[src/rtl/fifo_stream_reader_pkg.sv]
// Shared constants and pointer helper for the async_fifo stream reader.
package fifo_stream_reader_pkg;

    localparam int DATW_DEF = 32;
    localparam int CNTW_DEF = 32;
    localparam int DEPTH    = 3;

    typedef logic [1:0] ptr_t;
    typedef logic [1:0] occ_t;

    // Circular pointer over DEPTH slots: 0 -> 1 -> 2 -> 0.
    function automatic ptr_t ptr_inc(input ptr_t p);
        return (p == ptr_t'(DEPTH - 1)) ? ptr_t'(0) : p + 2'd1;
    endfunction

endpackage

[src/rtl/fifo_stream_reader_if.sv]
// FIFO read side plus valid/ready output stream of fifo_stream_reader.
interface fifo_stream_reader_if
    import fifo_stream_reader_pkg::*;
#(
    parameter int DATW = DATW_DEF,
    parameter int CNTW = CNTW_DEF
) ();

    logic            fifo_empty;
    logic [DATW-1:0] fifo_dout;
    logic            fifo_read;
    logic [DATW-1:0] dot;
    logic            dot_valid;
    logic            dot_ready;
    logic [CNTW-1:0] dlv_cnt;

    modport master (
        input  fifo_empty, fifo_dout, dot_ready,
        output fifo_read, dot, dot_valid, dlv_cnt
    );

    modport slave (
        output fifo_empty, fifo_dout, dot_ready,
        input  fifo_read, dot, dot_valid, dlv_cnt
    );

endinterface

[src/rtl/fifo_stream_reader_skid_buf3.sv]
// Three-entry circular skid buffer; output holds the last popped word when empty.
module skid_buf3
    import fifo_stream_reader_pkg::*;
#(
    parameter int DATW = DATW_DEF
) (
    input  logic            clk_i,
    input  logic            rst_i,
    input  logic            push_i,
    input  logic [DATW-1:0] din_i,
    input  logic            pop_i,
    output logic [DATW-1:0] dout_o,
    output occ_t            occ_o
);

    logic [DATW-1:0] mem_q [DEPTH];
    logic [DATW-1:0] last_q, last_d;
    ptr_t            head_q, head_d;
    ptr_t            tail_q, tail_d;
    occ_t            occ_q, occ_d;
    logic            do_pop;

    assign do_pop = pop_i && (occ_q != '0);

    always_comb begin
        head_d = head_q;
        tail_d = tail_q;
        last_d = last_q;
        if (push_i) begin
            tail_d = ptr_inc(tail_q);
        end
        if (do_pop) begin
            head_d = ptr_inc(head_q);
            last_d = mem_q[head_q];
        end
        unique case ({push_i, do_pop})
            2'b10:   occ_d = occ_q + 2'd1;
            2'b01:   occ_d = occ_q - 2'd1;
            default: occ_d = occ_q;
        endcase
    end

    always_ff @(posedge clk_i) begin
        if (rst_i) begin
            head_q <= '0;
            tail_q <= '0;
            occ_q  <= '0;
            last_q <= '0;
        end else begin
            head_q <= head_d;
            tail_q <= tail_d;
            occ_q  <= occ_d;
            last_q <= last_d;
            if (push_i) begin
                assert (occ_q != 2'd3);
            end
        end
    end

    // Storage needs no reset: it is only visible while occupancy is non-zero.
    always_ff @(posedge clk_i) begin
        if (push_i) begin
            mem_q[tail_q] <= din_i;
        end
    end

    assign dout_o = (occ_q != '0) ? mem_q[head_q] : last_q;
    assign occ_o  = occ_q;

endmodule

[src/rtl/fifo_stream_reader.sv]
// Read-side consumer of async_fifo: issues reads, buffers, streams, counts.
module fifo_stream_reader
    import fifo_stream_reader_pkg::*;
#(
    parameter int DATW = DATW_DEF,
    parameter int CNTW = CNTW_DEF
) (
    input  logic                 CLK,
    input  logic                 RST,
    fifo_stream_reader_if.master bus
);

    logic            inflt_q, inflt_d;
    logic [CNTW-1:0] cnt_q, cnt_d;
    occ_t            occ;
    logic [2:0]      fill;
    logic            rd;
    logic            pop;
    logic            valid;
    logic [DATW-1:0] head_data;

    assign fill  = {1'b0, occ} + {2'b00, inflt_q};
    // Read issue sees only the FIFO flag and local state, never dot_ready.
    assign rd    = !RST && !bus.fifo_empty && (fill < 3'(DEPTH));
    assign valid = (occ != '0);
    assign pop   = valid && bus.dot_ready;

    always_comb begin
        inflt_d = rd;
        cnt_d   = pop ? cnt_q + CNTW'(1) : cnt_q;
    end

    always_ff @(posedge CLK) begin
        if (RST) begin
            inflt_q <= 1'b0;
            cnt_q   <= '0;
        end else begin
            inflt_q <= inflt_d;
            cnt_q   <= cnt_d;
        end
    end

    skid_buf3 #(
        .DATW (DATW)
    ) u_buf (
        .clk_i  (CLK),
        .rst_i  (RST),
        .push_i (inflt_q),
        .din_i  (bus.fifo_dout),
        .pop_i  (pop),
        .dout_o (head_data),
        .occ_o  (occ)
    );

    assign bus.fifo_read = rd;
    assign bus.dot       = head_data;
    assign bus.dot_valid = valid;
    assign bus.dlv_cnt   = cnt_q;

endmodule

[src/flat_wrapper.sv]
// flat-port wrapper written by rule: the top's interface ports become plain ports
module fifo_stream_reader_flat import fifo_stream_reader_pkg::*;
#(
    parameter int DATW = DATW_DEF,
    parameter int CNTW = CNTW_DEF
)
  (CLK, RST, bus_fifo_empty, bus_fifo_dout, bus_dot_ready, bus_fifo_read, bus_dot, bus_dot_valid, bus_dlv_cnt);
  fifo_stream_reader_if #(.DATW(DATW), .CNTW(CNTW)) bus_i ();
  input  logic CLK;
  input  logic RST;
  input wire logic [$bits(bus_i.fifo_empty)-1:0] bus_fifo_empty;
  input wire logic [$bits(bus_i.fifo_dout)-1:0] bus_fifo_dout;
  input wire logic [$bits(bus_i.dot_ready)-1:0] bus_dot_ready;
  output wire logic [$bits(bus_i.fifo_read)-1:0] bus_fifo_read;
  output wire logic [$bits(bus_i.dot)-1:0] bus_dot;
  output wire logic [$bits(bus_i.dot_valid)-1:0] bus_dot_valid;
  output wire logic [$bits(bus_i.dlv_cnt)-1:0] bus_dlv_cnt;
  assign bus_i.fifo_empty = bus_fifo_empty;
  assign bus_i.fifo_dout = bus_fifo_dout;
  assign bus_i.dot_ready = bus_dot_ready;
  assign bus_fifo_read = bus_i.fifo_read;
  assign bus_dot = bus_i.dot;
  assign bus_dot_valid = bus_i.dot_valid;
  assign bus_dlv_cnt = bus_i.dlv_cnt;
  fifo_stream_reader #(.DATW(DATW), .CNTW(CNTW)) u_core (.CLK(CLK), .RST(RST), .bus(bus_i));
endmodule
[config.mk]
export PLATFORM = asap7
export DESIGN_NAME = fifo_stream_reader_flat
export DESIGN_NICKNAME = d
export VERILOG_FILES = /design/src/rtl/fifo_stream_reader_pkg.sv /design/src/rtl/fifo_stream_reader_if.sv /design/src/rtl/fifo_stream_reader_skid_buf3.sv /design/src/rtl/fifo_stream_reader.sv /design/src/flat_wrapper.sv
export SDC_FILE = /design/constraint.sdc
export NUM_CORES = 1
export LEC_CHECK = 0
export BUFFER_PORTS_ARGS = -buffer_cell BUFx2_ASAP7_75t_R
export CORE_MARGIN = 0.75
export CORE_UTILIZATION = 48
export CORNER = TC
export CTS_CLUSTER_SIZE = 24
export DETAILED_ROUTE_END_ITERATION = 16
export GPL_TIMING_DRIVEN = 0
export PLACE_DENSITY = 0.8
export SETUP_SLACK_MARGIN = 10.0
export SYNTH_ARGS = -nofsm -noshare
export SYNTH_HDL_FRONTEND = slang
export SYNTH_SLANG_ARGS = --single-unit
[constraint.sdc]
# times in ps, capacitances in fF
create_clock -name CLK -period 310 [get_ports CLK]
set_input_delay 31 -clock CLK [delete_from_list [all_inputs] [get_ports CLK]]
set_output_delay 31 -clock CLK [all_outputs]
set_load 0.5 [all_outputs]
* Yosys cells after proc, flatten, opt, wreduce, memory -nomap -nowiden *
Memory sizes are Yosys's and may differ from the RTL's. A register that Yosys moved wholly into a read port is not among the register bits.
Index checks and enable logic that the tools add are counted.

operators by class
  $add $sub $neg = 6
  magnitude comparators = 1
  equality and inequality tests = 4
  mux-type cells = 8
  reductions and logical operators = 8

operator list
  operator                                                                number
  32-bit by 1-bit adder with 32-bit output (second input constant)        1
  32-bit two-way mux                                                      1
  2-bit two-way mux                                                       4
  2-bit by 1-bit adder with 2-bit output (second input constant)          3
  2-bit equality test (second input constant)                             3
  1-bit logical AND                                                       4
  2-bit case mux with 2 select lines                                      1
  2-bit nonzero test                                                      2
  2-bit by 1-bit adder with 3-bit output                                  1
  3-bit by 2-bit < comparator with 1-bit output (second input constant)   1
  2-bit by 1-bit equality test with 1-bit output (second input constant)  1
  1-bit logical NOT                                                       2
  1-bit two-way mux                                                       2
  2-bit by 1-bit subtractor with 2-bit output (second input constant)     1

storage, ports and cells
  register bits = 71
  memory bits (writable) = 96
  bits of input ports = 36
  output and inout port bits = 66
  logic and storage cells = 34
  memories = 1

memories
  memory              depth  bits a word  read ports  clocked after memory_dff  write ports  RTL line                            text
  u_core.u_buf.mem_q  3      32           1           1                         1            fifo_stream_reader_skid_buf3.sv:16  logic [DATW-1:0] mem_q [DEPTH];

* Depth between registers and ports, before layout *
Gate-level depths: netlist of run 1.

  depth after elaboration = 5
  gate-level depth with buffers = 7

* By module *
A second synthesis of run 1 with hierarchy kept.

unflattened totals
  cells, all modules = 985
  area, all modules = 124.659 um2

modules (own cells, without submodules)
  module              instances  cells each  area an instance (um2)  seq. area each (um2)
  skid_buf3           1          782         99.086                  39.658
  fifo_stream_reader  1          203         25.573                  9.623

* Worst setup path before layout of run 1 *
No wires, ideal clock.

  path type = flip-flop to flip-flop
  from = reg u_core.cnt_q[1] (netlist: u_core.bus.dlv_cnt[1])
  to = reg u_core.cnt_q[27] (netlist: u_core.bus.dlv_cnt[27])
  arrival time = 264.7 ps
  data required time = 289.8 ps
  slack = 25.2 ps
  stages on the path, launching flop included = 7
  clock period less this slack = 284.8 ps
  cell sequence = DFFHQNx1 OR4x1 OR3x2 BUFx6f OR4x1 OAI21x1 AND3x2

on the way
  word-level cells in the longest chain between the ends = 1

RTL lines
  item                                      RTL line                  text
  start, declared                           fifo_stream_reader.sv:14  logic [CNTW-1:0] cnt_q, cnt_d;
  start signal, assigned                    fifo_stream_reader.sv:39  cnt_q <= cnt_d;
  32-bit by 1-bit adder with 32-bit output  fifo_stream_reader.sv:30  cnt_d = pop ? cnt_q + CNTW'(1) : cnt_q;

Every way passes these cells.
A chain may end at the register's enable or synchronous reset.

==> results of run 1 <==
==> worst max-delay path: cells and delay by family (launching register included) <==
| family | cells | cell delay (ps) |
|---|---|---|
| AOI/OAI and AO/OA | 3 | 70 |
| buffers and inverters | 3 | 69 |
| DFF | 1 | 55 |
| and+or+nand+nor | 1 | 14 |
==> worst min-delay path by stage <==
stage                 startpoint                        end  slack (ps)  cells after the start
3_5_place_dp                 RST     u_core.bus.dlv_cnt[24]          54                      2
4_1_cts        bus_fifo_dout[17]  u_core.u_buf.mem_q[0][17]        0.07                      4
5_1_grt         bus_fifo_dout[0]   u_core.u_buf.mem_q[1][0]         0.4                      4
2_1_floorplan                RST     u_core.bus.dlv_cnt[24]          26                      1
6_report       bus_fifo_dout[25]  u_core.u_buf.mem_q[2][25]           4                      4
3_3_place_gp                 RST     u_core.bus.dlv_cnt[28]          54                      2
==> cell type report <==
class / instances / area, sq um / share of cell area
Multi-Input combinational cell: 594 / 56.8 / 0.404
Tap cell: 112 / 3.27 / 0.0232
Clock buffer: 22 / 4.96 / 0.0352
Clock inverter: 10 / 2.67 / 0.0190
Inverter: 74 / 3.25 / 0.0231
Sequential cell: 169 / 49.3 / 0.350
Timing Repair Buffer: 204 / 15.1 / 0.108
Buffer: 62 / 5.39 / 0.0383
==> cells by family after synthesis <==
family	share of synthesized area
buffers and inverters	0.0691
xor gates and xnor gates	0.0352
and+or+nand+nor	0.258
AOI/OAI and AO/OA	0.205
DFF	0.432
==> cell usage in the layout (no fill, tap or decap), drive strengths merged, types with 3 or more instances in the layout <==
| master | synthesis | layout |
|---|---|---|
| AND2 | 27 | 27 |
| AND3 | 12 | 12 |
| AND4 | 3 | 3 |
| AO21 | 137 | 137 |
| BUF | 62 | 288 |
| CKINVDC | 0 | 7 |
| DFFHQN | 169 | 169 |
| INV | 74 | 77 |
| NAND2 | 99 | 99 |
| NOR2 | 130 | 130 |
| OA21 | 66 | 66 |
| OA211 | 32 | 32 |
| OAI21 | 6 | 6 |
| OR2 | 3 | 3 |
| OR3 | 19 | 19 |
| OR4 | 24 | 24 |
| OR5 | 8 | 8 |
| XNOR2 | 23 | 23 |
==> state kept, by name, summed over array words and instances (netlist names), named ones only <==
| name | flops |
|---|---|
| u_core.u_buf.tail_q | 2 |
| u_core.inflt_q | 1 |
| u_core.u_buf.head_q | 2 |
| u_core.u_buf.last_q | 32 |
| u_core.u_buf.mem_q | 96 |
| u_core.bus.dlv_cnt | 32 |
| u_core.u_buf.occ_o | 2 |
==> metal layers <==
layer | routed length (um) | GRT usage
M7 | 0 | 0
M6 | 0 | 0
M5 | 61 | 0.0251
M4 | 204 | 0.0246
M3 | 1120 | 0.196
M2 | 922 | 0.234
==> power by group through the flow <==
stage | clock (mW) | combinational [mW] | sequential [mW]
after global routing | 0.674 | 0.542 | 0.879
after floorplan | 0 | 0.383 | 0.893
after CTS | 0.653 | 0.514 | 0.875
final | 0.648 | 0.515 | 0.874
after global placement | 0 | 0.478 | 0.898
after detailed placement | 0 | 0.481 | 0.899
==> stage by stage <==
step / power (mW) / cell area, sq um / setup slack (ps)
finish: 2.04 / 141 / -21.6
global route: 2.10 / 141 / -31.0
global placement: 1.38 / 125 / 13.0
floorplan: 1.28 / 114 / 25.2
CTS: 2.04 / 139 / -18.6
detailed placement: 1.38 / 125 / 10.1
==> what timing repair did <==
item	4_1_cts	5_1_grt
setup buffers	4	14
cloned	0	0
pin swaps	0	4
hold buffers	73	13
setup endpoints to repair	32	43
hold endpoints to repair	102	31
resized for setup	35	2
==> Implementation_results.wiki, run 1 <==
{| class="wikitable"
! Metric !! Value
|-
| Status || complete, but fails checks
|-
| Violated checks || negative setup slack
|-
| Starting density of the core || 0.490
|-
| Max-cap violation count || 0
|-
| Reported leakage power || 131 nW
|-
| Slew margin rel. || 0.786
|-
| Clock power frac || 0.318
|-
| Post-route antenna net violation count || 0
|-
| Drc violations || 0
|-
| Smallest hold slack || 3.64 ps
|-
| Wire length of the first global-routing pass || 3640 um
|-
| Worst VDD drop || 0.00611 V
|-
| Number of warnings printed during yosys synthesis || 1
|-
| Startpoint Class || flip-flop
|-
| Cell area after technology mapping || 114 sq um
|-
| Maximum fanout along the worst path || 10
|-
| Crit path max-delay cell type || DFFHQNx1
|-
| Final core utilization || 0.605
|-
| Share of synthesized registers carrying an async set or reset || 0
|-
| Tightest Hold Check Type || primary input to flip-flop
|-
| Required time reported for the critical path endpoint || 279 ps
|-
| Sw Share || 0.282
|-
| Remaining global-route overflow || 0
|-
| H-tree depth || 4
|-
| Top cell type by total area after synthesis || DFFHQNx1
|-
| Clock Sink Count || 169
|-
| Kind of critical path || flip-flop to output port
|-
| Final setup margin || -21.6 ps
|-
| Peak clock frequency supported by timing || 3020 MHz
|-
| # IOs || 102
|-
| Synth cell count leaders || DFFHQNx1 (169), AO21x1 (137), NOR2x1 (130)
|-
| Sequential fraction of design power || 0.429
|-
| Filler cells || 1213
|-
| Number of rows created at floorplan || 56
|-
| TritonCTS clock tree || built
|-
| Synth area leaders || DFFHQNx1 (43%), AO21x1 (11%), NOR2x1 (10%)
|-
| Worst-skew pair later-pin latency || 86 ps
|-
| List of cells traversed by the critical path || BUFx6f -> BUFx6f -> NAND2x1 -> OA21x2 -> AO21x1 -> OA21x2 -> BUFx2
|-
| Area of the die || 286 sq um
|-
| Share of power burned in combinational logic || 0.253
|-
| Share of layout cells above drive strength 1 || 0.390
|-
| Global placement routability congestion || 0.547
|-
| Worst clock skew on the final layout || 6.18 ps
|-
| Syn avg cell area || 0.127 sq um
|-
| Fraction of the yosys area taken by sequential cells || 0.432
|-
| Top-count cell post-synth || DFFHQNx1
|-
| Longest individual stage delay on the worst path || 55 ps
|-
| Setup crit end || bus_dot[10]
|-
| Die extent in y || 16.9 um
|-
| Pwr/cell area || 14500 nW/um^2
|-
| Antenna cell count || 0
|-
| Depth of the worst register-to-register path || 6
|-
| Initial drt markers || 135
|-
| Total count of max-transition violations in the final report || 0
|-
| Via count of the first global-routing pass || 7762
|-
| Post-layout net count || 1158
|-
| Setup TNS after final layout || -541 ps
|-
| Fin crit share || 1.07
|-
| Detailed-routing iteration count for the pre-antenna-repair pass || 4
|-
| Max Root-Sink Buffers || 2
|-
| Min cycle time layout || 332 ps
|-
| Largest net degree at the start of global routing || 18
|-
| Sw power || 574 uW
|-
| Final hold violations || 0
|-
| Most common flop cell mapped by yosys || DFFHQNx1
|-
| Synthesis-stage register bit count || 169
|-
| Global Route Usage Sum || 0.0983
|-
| Post-synthesis to final-layout area growth || 23.5%
|-
| RSZ-0062 raised after global routing || true
|-
| Placed Cells incl. Taps || 1111
|-
| Setup violations, final || 32
|-
| Total via count in the routed design || 8267
|-
| Clock Root Buffer || BUFx4
|-
| Non-filler instance count after layout || 1247
|-
| Synth cell types || 26
|-
| Internal power contribution || 1.46 mW
|-
| HPWL reported at the end of detailed placement || 1580 um
|-
| Critical register-to-register path startpoint || u_core.bus.dlv_cnt[1]
|-
| Yosys top cell area share || 0.432
|-
| Area of the core region || 233 sq um
|-
| DIE WIDTH || 16.9 um
|-
| Least-Margin Pin Slew || 68.4 ps
|-
| Number of vias per cell after detailed routing || 6.63
|-
| Total Routed Length || 2300 um
|-
| Average routed wire per standard cell || 1.85 um
|-
| Endpoint type of the worst setup path || output port
|-
| Arrival time at the worst endpoint || 301 ps
|-
| Buffers added on ports || 100
|-
| Destination of the worst register-to-register timing path || u_core.bus.dlv_cnt[27]
|-
| Setup slack on the worst flop-to-flop path || 15 ps
|-
| Synth Net Count || 935
|-
| Register clock-pin slew on the reported worst setup and hold paths || 19 ps
|-
| Mapped Cells || 899
|-
| Total clock buffers created by CTS || 17
|}
Power figures use the tool's default switching activity.
==> run 2, diff against run 1 <==
Settings changed: CORE_ASPECT_RATIO set to 1.5.
==> run 2 against run 1 <==
The run still ends with negative setup slack unresolved. Design area is 0.29% lower. Non-clock buffer count is 12 higher. Clock-buffer cell count is 3 higher. Register-to-register slack hardly changed. Sequential power hardly changed. Power is 2.1% lower. Hold slack worse by 0.093 ps. Combinational power is 2% higher. Clock skew hardly changed. Largest power group unchanged.
==> Implementation_results.wiki, run 2 (synthesis results as in run 1) <==
{| class="wikitable"
! Metric !! Value
|-
| RSZ-0062 raised after global routing || true
|-
| Global placement routability congestion || 0.578 (+5.7%)
|-
| Status || complete, but fails checks
|-
| Slew margin rel. || 0.783 (-0.00261)
|-
| Internal power contribution || 1.46 mW (-0.52%)
|-
| Sw power || 539 uW (-6.2%)
|-
| Final setup margin || -20.0 ps (+1.67 ps)
|-
| Most common cell after layout, fill and taps aside || BUFx2
|-
| Average routed wire per standard cell || 1.86 um (+0.67%)
|-
| Filler cells || 1234 (+1.7%)
|-
| Share of power burned in combinational logic || 0.263 (+0.010)
|-
| Antenna cell count || 0 (unchanged)
|-
| Min cycle time layout || 330 ps (-1.67 ps)
|-
| Remaining global-route overflow || 0 (unchanged)
|-
| Hold depth || 4 (unchanged)
|-
| Register ranked first by flip-flop count || u_core.u_buf.mem_q
|-
| Peak clock frequency supported by timing || 3030 MHz (+0.51%)
|-
| Total Routed Length || 2390 um (+3.7%)
|-
| Sw Share || 0.270 (-0.0117)
|-
| Fin crit share || 1.06 (-0.00538)
|-
| Initial drt markers || 152 (+13%)
|-
| Area of the die || 287 sq um (+0.33%)
|-
| Clock Root Buffer || BUFx4
|-
| Hold worst-path end || u_core.u_buf.mem_q[1][8]
|-
| Violated checks || negative setup slack
|-
| Most frequent cells in the layout || BUFx2 (245), DFFHQNx1 (168), AO21x1 (137), NOR2x1 (130), NAND2x1 (99)
|-
| Worst clock skew on the final layout || 6.22 ps (+0.0365 ps)
|-
| Max-cap violation count || 0 (unchanged)
|-
| Kind of critical path || flip-flop to output port
|-
| Wire length of the first global-routing pass || 3770 um (+3.5%)
|-
| Drc violations || 0 (unchanged)
|-
| DIE WIDTH || 14.1 um (-17%)
|-
| Register clock-pin slew on the reported worst setup and hold paths || 18 ps (about the same)
|-
| Post-synthesis to final-layout area growth || 23.2%
|-
| Sequential fraction of design power || 0.440 (+0.011)
|-
| Setup violations, final || 32 (unchanged)
|-
| Smallest hold slack || 3.54 ps (-0.0928 ps)
|-
| Final instance area || 140 sq um (-0.29%)
|-
| Setup slack on the worst flop-to-flop path || 16 ps (about the same)
|-
| Global Route Usage Sum || 0.104 (+0.00518)
|-
| Post-route antenna net violation count || 0 (unchanged)
|-
| Buffers added on ports || 100 (unchanged)
|-
| Die extent in y || 20.4 um (+20%)
|-
| Start point of the worst hold path || bus_fifo_dout[8]
|-
| Post-layout net count || 1170 (+1.0%)
|-
| Endpoint type of the worst setup path || output port
|-
| Share of layout cells above drive strength 1 || 0.397 (+0.00638)
|-
| Placed inst area || 125 sq um (+0.61%)
|-
| Critical register-to-register path startpoint || u_core.bus.dlv_cnt[14]
|-
| Post-layout power || 1.99 mW (-2.1%)
|-
| Total via count in the routed design || 8482 (+2.6%)
|-
| Via count of the first global-routing pass || 8090 (+4.2%)
|-
| Area of the core region || 233 sq um (+0.30%)
|-
| Reported leakage power || 130 nW (-0.49%)
|-
| Clock Sink Count || 169 (unchanged)
|-
| Worst-skew pair later-pin latency || 86 ps (about the same)
|-
| HPWL reported at the end of detailed placement || 1630 um (+3.1%)
|-
| Detailed-routing iteration count for the pre-antenna-repair pass || 4 (unchanged)
|-
| Least-Margin Pin Slew || 69.3 ps (+0.836 ps)
|-
| Tightest Hold Check Type || primary input to flip-flop
|-
| Worst VDD drop || 0.00460 V (-25%)
|-
| Startpoint Class || flip-flop
|-
| Required time reported for the critical path endpoint || 279 ps (about the same)
|-
| Maximum fanout along the worst path || 10 (unchanged)
|-
| Number of rows created at floorplan || 69 (+23%)
|-
| TritonCTS clock tree || built
|-
| Largest net degree at the start of global routing || 17 (-1)
|-
| Depth of the worst register-to-register path || 6 (unchanged)
|-
| # IOs || 102 (unchanged)
|-
| Final hold violations || 0 (unchanged)
|-
| Total clock buffers created by CTS || 17 (unchanged)
|-
| Destination of the worst register-to-register timing path || u_core.bus.dlv_cnt[24]
|-
| Max Root-Sink Buffers || 2 (unchanged)
|-
| Clock power frac || 0.297 (-0.021)
|-
| Arrival time at the worst endpoint || 299 ps (-2 ps)
|-
| Pwr/cell area || 14200 nW/um^2 (-1.8%)
|-
| Starting density of the core || 0.488 (-0.00147)
|-
| H-tree depth || 4 (unchanged)
|-
| Max FFs per register || 96 (unchanged)
|-
| Total count of max-transition violations in the final report || 0 (unchanged)
|-
| Number of vias per cell after detailed routing || 6.60 (-0.43%)
|}
-- run 2: cell count changes in the layout (fill, tap and decap cells not counted), sizes merged --
cell     change
BUF         +15
CKINVDC      -7
INV          +4
-- run 2: worst max-delay path by stage --
stage                     startpoint                     end  slack, ps  depth (start not counted)
2_1_floorplan  u_core.bus.dlv_cnt[1]  u_core.bus.dlv_cnt[27]         25                          6
3_3_place_gp   u_core.bus.dlv_cnt[8]  u_core.bus.dlv_cnt[24]         11                          6
3_5_place_dp   u_core.bus.dlv_cnt[1]  u_core.bus.dlv_cnt[27]          9                          6
4_1_cts                    flip-flop             bus_dot[11]        -23                          7
5_1_grt                    flip-flop             bus_dot[11]        -33                          7
6_report                   flip-flop             bus_dot[11]        -20                          7
-- run 2: stage by stage --
| stage | std cells | util | setup slack (ps) | setup TNS [ps] |
|---|---|---|---|---|
| floorplan | 899 | - | 25.2 | 0 |
| global placement | 1137 | 0.537 | 10.6 | 0 |
| detailed placement | 1137 | 0.537 | 8.55 | 0 |
| CTS | 1265 | 0.594 | -23.3 | -580 |
| global route | 1285 | 0.601 | -32.9 | -903 |
| finish | 1285 | 0.601 | -20.0 | -463 |
-- run 2: final cells by class --
class / instances / area (sq um) / share of cell area
Clock inverter: 7 / 0.569 / 0.00405
Buffer: 62 / 5.42 / 0.0386
Clock buffer: 25 / 5.07 / 0.0361
Multi-Input combinational cell: 594 / 56.8 / 0.405
Sequential cell: 169 / 49.3 / 0.351
Tap cell: 138 / 4.02 / 0.0287
Inverter: 74 / 3.25 / 0.0232
Timing Repair Buffer: 216 / 15.9 / 0.113
-- run 2: critical path: stages, from the launching register on --
cell and delay (ps):
DFFHQNx1 53, BUFx6f 27, BUFx6f 27, NAND2x1 14, OA21x2 23, AO21x1 23
OA21x2 25, BUFx2 18
-- run 2: power groups by stage --
| stage | Clock, mW | Combinational [mW] | Sequential (mW) |
|---|---|---|---|
| after floorplan | 0 | 0.383 | 0.893 |
| after global routing | 0.617 | 0.552 | 0.881 |
| after global placement | 0 | 0.477 | 0.897 |
| final | 0.593 | 0.525 | 0.877 |
| after CTS | 0.597 | 0.520 | 0.877 |
| after detailed placement | 0 | 0.480 | 0.899 |
-- run 2: layer usage --
| metal | global-route usage | share of wire | wire [um] | vias up |
|---|---|---|---|---|
| M7 | 0 | 0 | 0 | - |
| M6 | 0 | 0 | 0 | 0 |
| M5 | 0.0276 | 0.023 | 56 | 0 |
| M4 | 0.0253 | 0.086 | 206 | 74 |
| M3 | 0.241 | 0.55 | 1310 | 464 |
| M2 | 0.204 | 0.34 | 811 | 4530 |
| M1 | - | - | - | 3414 |
-- run 2: repair_timing --
action	4_1_cts	5_1_grt
gates resized for setup	35	3
hold endpoints to repair	102	26
setup buffers	5	7
hold buffers	91	13
setup endpoints to repair	35	38
pin swaps	0	1
==> run 3, diff against run 2 <==
Settings changed: BUFFER_PORTS_ARGS -buffer_cell BUFx2_ASAP7_75t_R to unset, DONT_BUFFER_PORTS set to 1, PLACE_DENSITY 0.8 to 0.76.
==> run 3 against run 2 <==
The flow still finishes with violations (negative setup slack). Clock power down 7.4%. Utilization down 1.9 points. Register-to-register slack about the same. Sequential cell count unchanged. Worst setup slack better by 17 ps. Wire length down 1.2%. Sequential power about the same. Design area down 3.1%. First-iteration DRC count down 4.6%. Sequential share of layout area up 1.1 points. Critical path type unchanged.
==> Implementation_results.wiki, run 3 (synthesis results as in run 1) <==
{| class="wikitable"
! Metric !! Value
|-
| Status || complete, but fails checks
|-
| Violated checks || negative setup slack
|-
| Least-Margin Pin Slew || 70.3 ps (+1.04 ps)
|-
| Register clock-pin slew on the reported worst setup and hold paths || 16 ps (-2 ps)
|-
| Number of rows created at floorplan || 69 (unchanged)
|-
| TritonCTS clock tree || built
|-
| Maximum fanout along the worst path || 10 (unchanged)
|-
| Detailed-routing iteration count for the pre-antenna-repair pass || 4 (unchanged)
|-
| Filler cells || 1241 (+0.57%)
|-
| Final setup margin || -3.41 ps (+16.6 ps)
|-
| Fin crit share || 1.01 (-0.0534)
|-
| Max Root-Sink Buffers || 2 (unchanged)
|-
| RSZ-0062 raised after global routing || true
|-
| Most frequent cells in the layout || BUFx2 (195), DFFHQNx1 (168), AO21x1 (137), NOR2x1 (130), NAND2x1 (99)
|-
| Destination of the worst register-to-register timing path || u_core.bus.dlv_cnt[28]
|-
| Setup slack on the worst flop-to-flop path || 15 ps (about the same)
|-
| Smallest hold slack || 5.70 ps (+2.15 ps)
|-
| Family with the most delay on the worst path || compound AO/OA/AOI/OAI gates
|-
| Final hold violations || 0 (unchanged)
|-
| Area of the die || 287 sq um (unchanged)
|-
| Drc violations || 0 (unchanged)
|-
| Total count of max-transition violations in the final report || 0 (unchanged)
|-
| Max FFs per register || 96 (unchanged)
|-
| Required time reported for the critical path endpoint || 279 ps (about the same)
|-
| Worst clock skew on the final layout || 7.24 ps (+1.02 ps)
|-
| H-tree depth || 4 (unchanged)
|-
| Buffers added on ports || 0 (-100%)
|-
| Remaining global-route overflow || 0 (unchanged)
|-
| Kind of critical path || flip-flop to output port
|-
| Endpoint type of the worst setup path || output port
|-
| Total via count in the routed design || 8112 (-4.4%)
|-
| Depth of the worst register-to-register path || 6 (unchanged)
|-
| Antenna cell count || 0 (unchanged)
|-
| Wire length of the first global-routing pass || 3740 um (-0.72%)
|-
| Post-layout power || 1.92 mW (-3.7%)
|-
| Longest individual stage delay on the worst path || 54 ps (about the same)
|-
| HPWL reported at the end of detailed placement || 1630 um (+0.34%)
|-
| Starting density of the core || 0.488 (unchanged)
|-
| Number of vias per cell after detailed routing || 6.58 (-0.33%)
|-
| Start point of the worst hold path || bus_fifo_dout[1]
|-
| Startpoint Class || flip-flop
|-
| Clock Root Buffer || BUFx4
|-
| Die extent in y || 20.4 um (unchanged)
|-
| Post-route antenna net violation count || 0 (unchanged)
|-
| Setup violations, final || 3 (-91%)
|-
| Global placement routability congestion || 0.583 (+0.90%)
|-
| Average routed wire per standard cell || 1.91 um (+3.0%)
|-
| # IOs || 102 (unchanged)
|-
| Largest net degree at the start of global routing || 17 (unchanged)
|-
| Worst VDD drop || 0.00397 V (-14%)
|-
| Most common cell after layout, fill and taps aside || BUFx2
|-
| Setup TNS after final layout || -4.47 ps (+459 ps)
|-
| Worst-skew pair later-pin latency || 87 ps (about the same)
|-
| DIE WIDTH || 14.1 um (unchanged)
|-
| Slew margin rel. || 0.780 (-0.00325)
|-
| List of cells traversed by the critical path || BUFx6f -> BUFx6f -> NAND2x1 -> OA21x2 -> AO21x1 -> OA21x2
|-
| Crit path max-delay cell type || DFFHQNx1
|-
| WP buf/inv || 2 (-1)
|-
| Post-synthesis to final-layout area growth || 19.4%
|-
| Initial drt markers || 145 (-4.6%)
|-
| Pwr/cell area || 14100 nW/um^2 (-0.66%)
|-
| Post-layout net count || 1118 (-4.4%)
|-
| Clock Sink Count || 169 (unchanged)
|-
| Arrival time at the worst endpoint || 282 ps (-17 ps)
|-
| Reported leakage power || 123 nW (-5.7%)
|-
| Area of the core region || 233 sq um (unchanged)
|-
| Total clock buffers created by CTS || 17 (unchanged)
|-
| Register ranked first by flip-flop count || u_core.u_buf.mem_q
|-
| Hold worst-path end || u_core.u_buf.mem_q[0][1]
|-
| Via count of the first global-routing pass || 7806 (-3.5%)
|-
| Share of layout cells above drive strength 1 || 0.368 (-0.0287)
|-
| Critical register-to-register path startpoint || u_core.bus.dlv_cnt[14]
|-
| Total Routed Length || 2360 um (-1.2%)
|-
| Final core utilization || 0.583 (-0.0186)
|-
| WP depth || 6 (-1)
|-
| Global Route Usage Sum || 0.104 (+0.000218)
|-
| Peak clock frequency supported by timing || 3190 MHz (+5.3%)
|-
| Hold depth || 4 (unchanged)
|-
| Min cycle time layout || 313 ps (-16.6 ps)
|-
| Tightest Hold Check Type || primary input to flip-flop
|-
| Max-cap violation count || 0 (unchanged)
|}
run 3: cell count changes in the layout (fill, tap and decap cells not counted), sizes merged:
| cell | before | now |
|---|---|---|
| BUF | 303 | 249 |
| INV | 81 | 83 |
run 3: worst max-delay path by stage:
stage,startpoint,end,slack (ps)
after floorplan,u_core.bus.dlv_cnt[1],u_core.bus.dlv_cnt[27],25
final,flip-flop,bus_dot[11],-3
after detailed placement,u_core.u_buf.occ_o[0],u_core.u_buf.last_q[16],6
after global placement,u_core.u_buf.occ_o[0],u_core.u_buf.last_q[16],6
after global routing,flip-flop,bus_dot[11],-16
after CTS,flip-flop,bus_dot[11],-7
run 3: layer usage:
layer | wire length (um) | vias up | track usage
M7 | 0 | - | 0
M6 | 0 | 0 | 0
M5 | 61 | 0 | 0.0276
M4 | 191 | 82 | 0.0325
M3 | 1300 | 382 | 0.240
M2 | 809 | 4339 | 0.200
M1 | - | 3309 | -
run 3: metrics by stage:
step / area (sq um) / setup WS (ps) / cells
floorplan: 114 / 25.2 / 899
global placement: 118 / 6.12 / 1037
detailed placement: 118 / 6.46 / 1037
CTS: 135 / -7.44 / 1215
global route: 136 / -16.2 / 1233
finish: 136 / -3.41 / 1233
run 3: tightest hold or removal path, cell delays in order:
cell    delay [ps]
BUFx2           15
BUFx2           19
BUFx2           20
AO21x1          20
run 3: cell type report:
type                    instances  area [sq um]  area share
plain buffers                  62          5.47      0.0402
clock buffers                  23          4.37      0.0322
clock inverters                 9         0.714     0.00525
inverters                      74          3.25      0.0239
multi-input cells             594          56.8       0.418
flip-flops and latches        169          49.3       0.362
well taps                     138          4.02      0.0296
repair buffers                164          12.1      0.0889
run 3: power by group:
group | internal [mW] | leakage (nW) | total (mW) | switching [mW]
sequential | 0.803 | 38.0 | 0.876 | 0.0727
combinational | 0.283 | 77.4 | 0.495 | 0.212
clock | 0.300 | 7.26 | 0.549 | 0.248
run 3: what timing repair did:
item                                   in CTS  in global routing
setup buffers                               4                  5
setup endpoints to repair                  51                 38
hold buffers                              142                 13
endpoints found under the hold margin     108                 34
pin swaps                                   0                  1
resized for setup                          36                  4
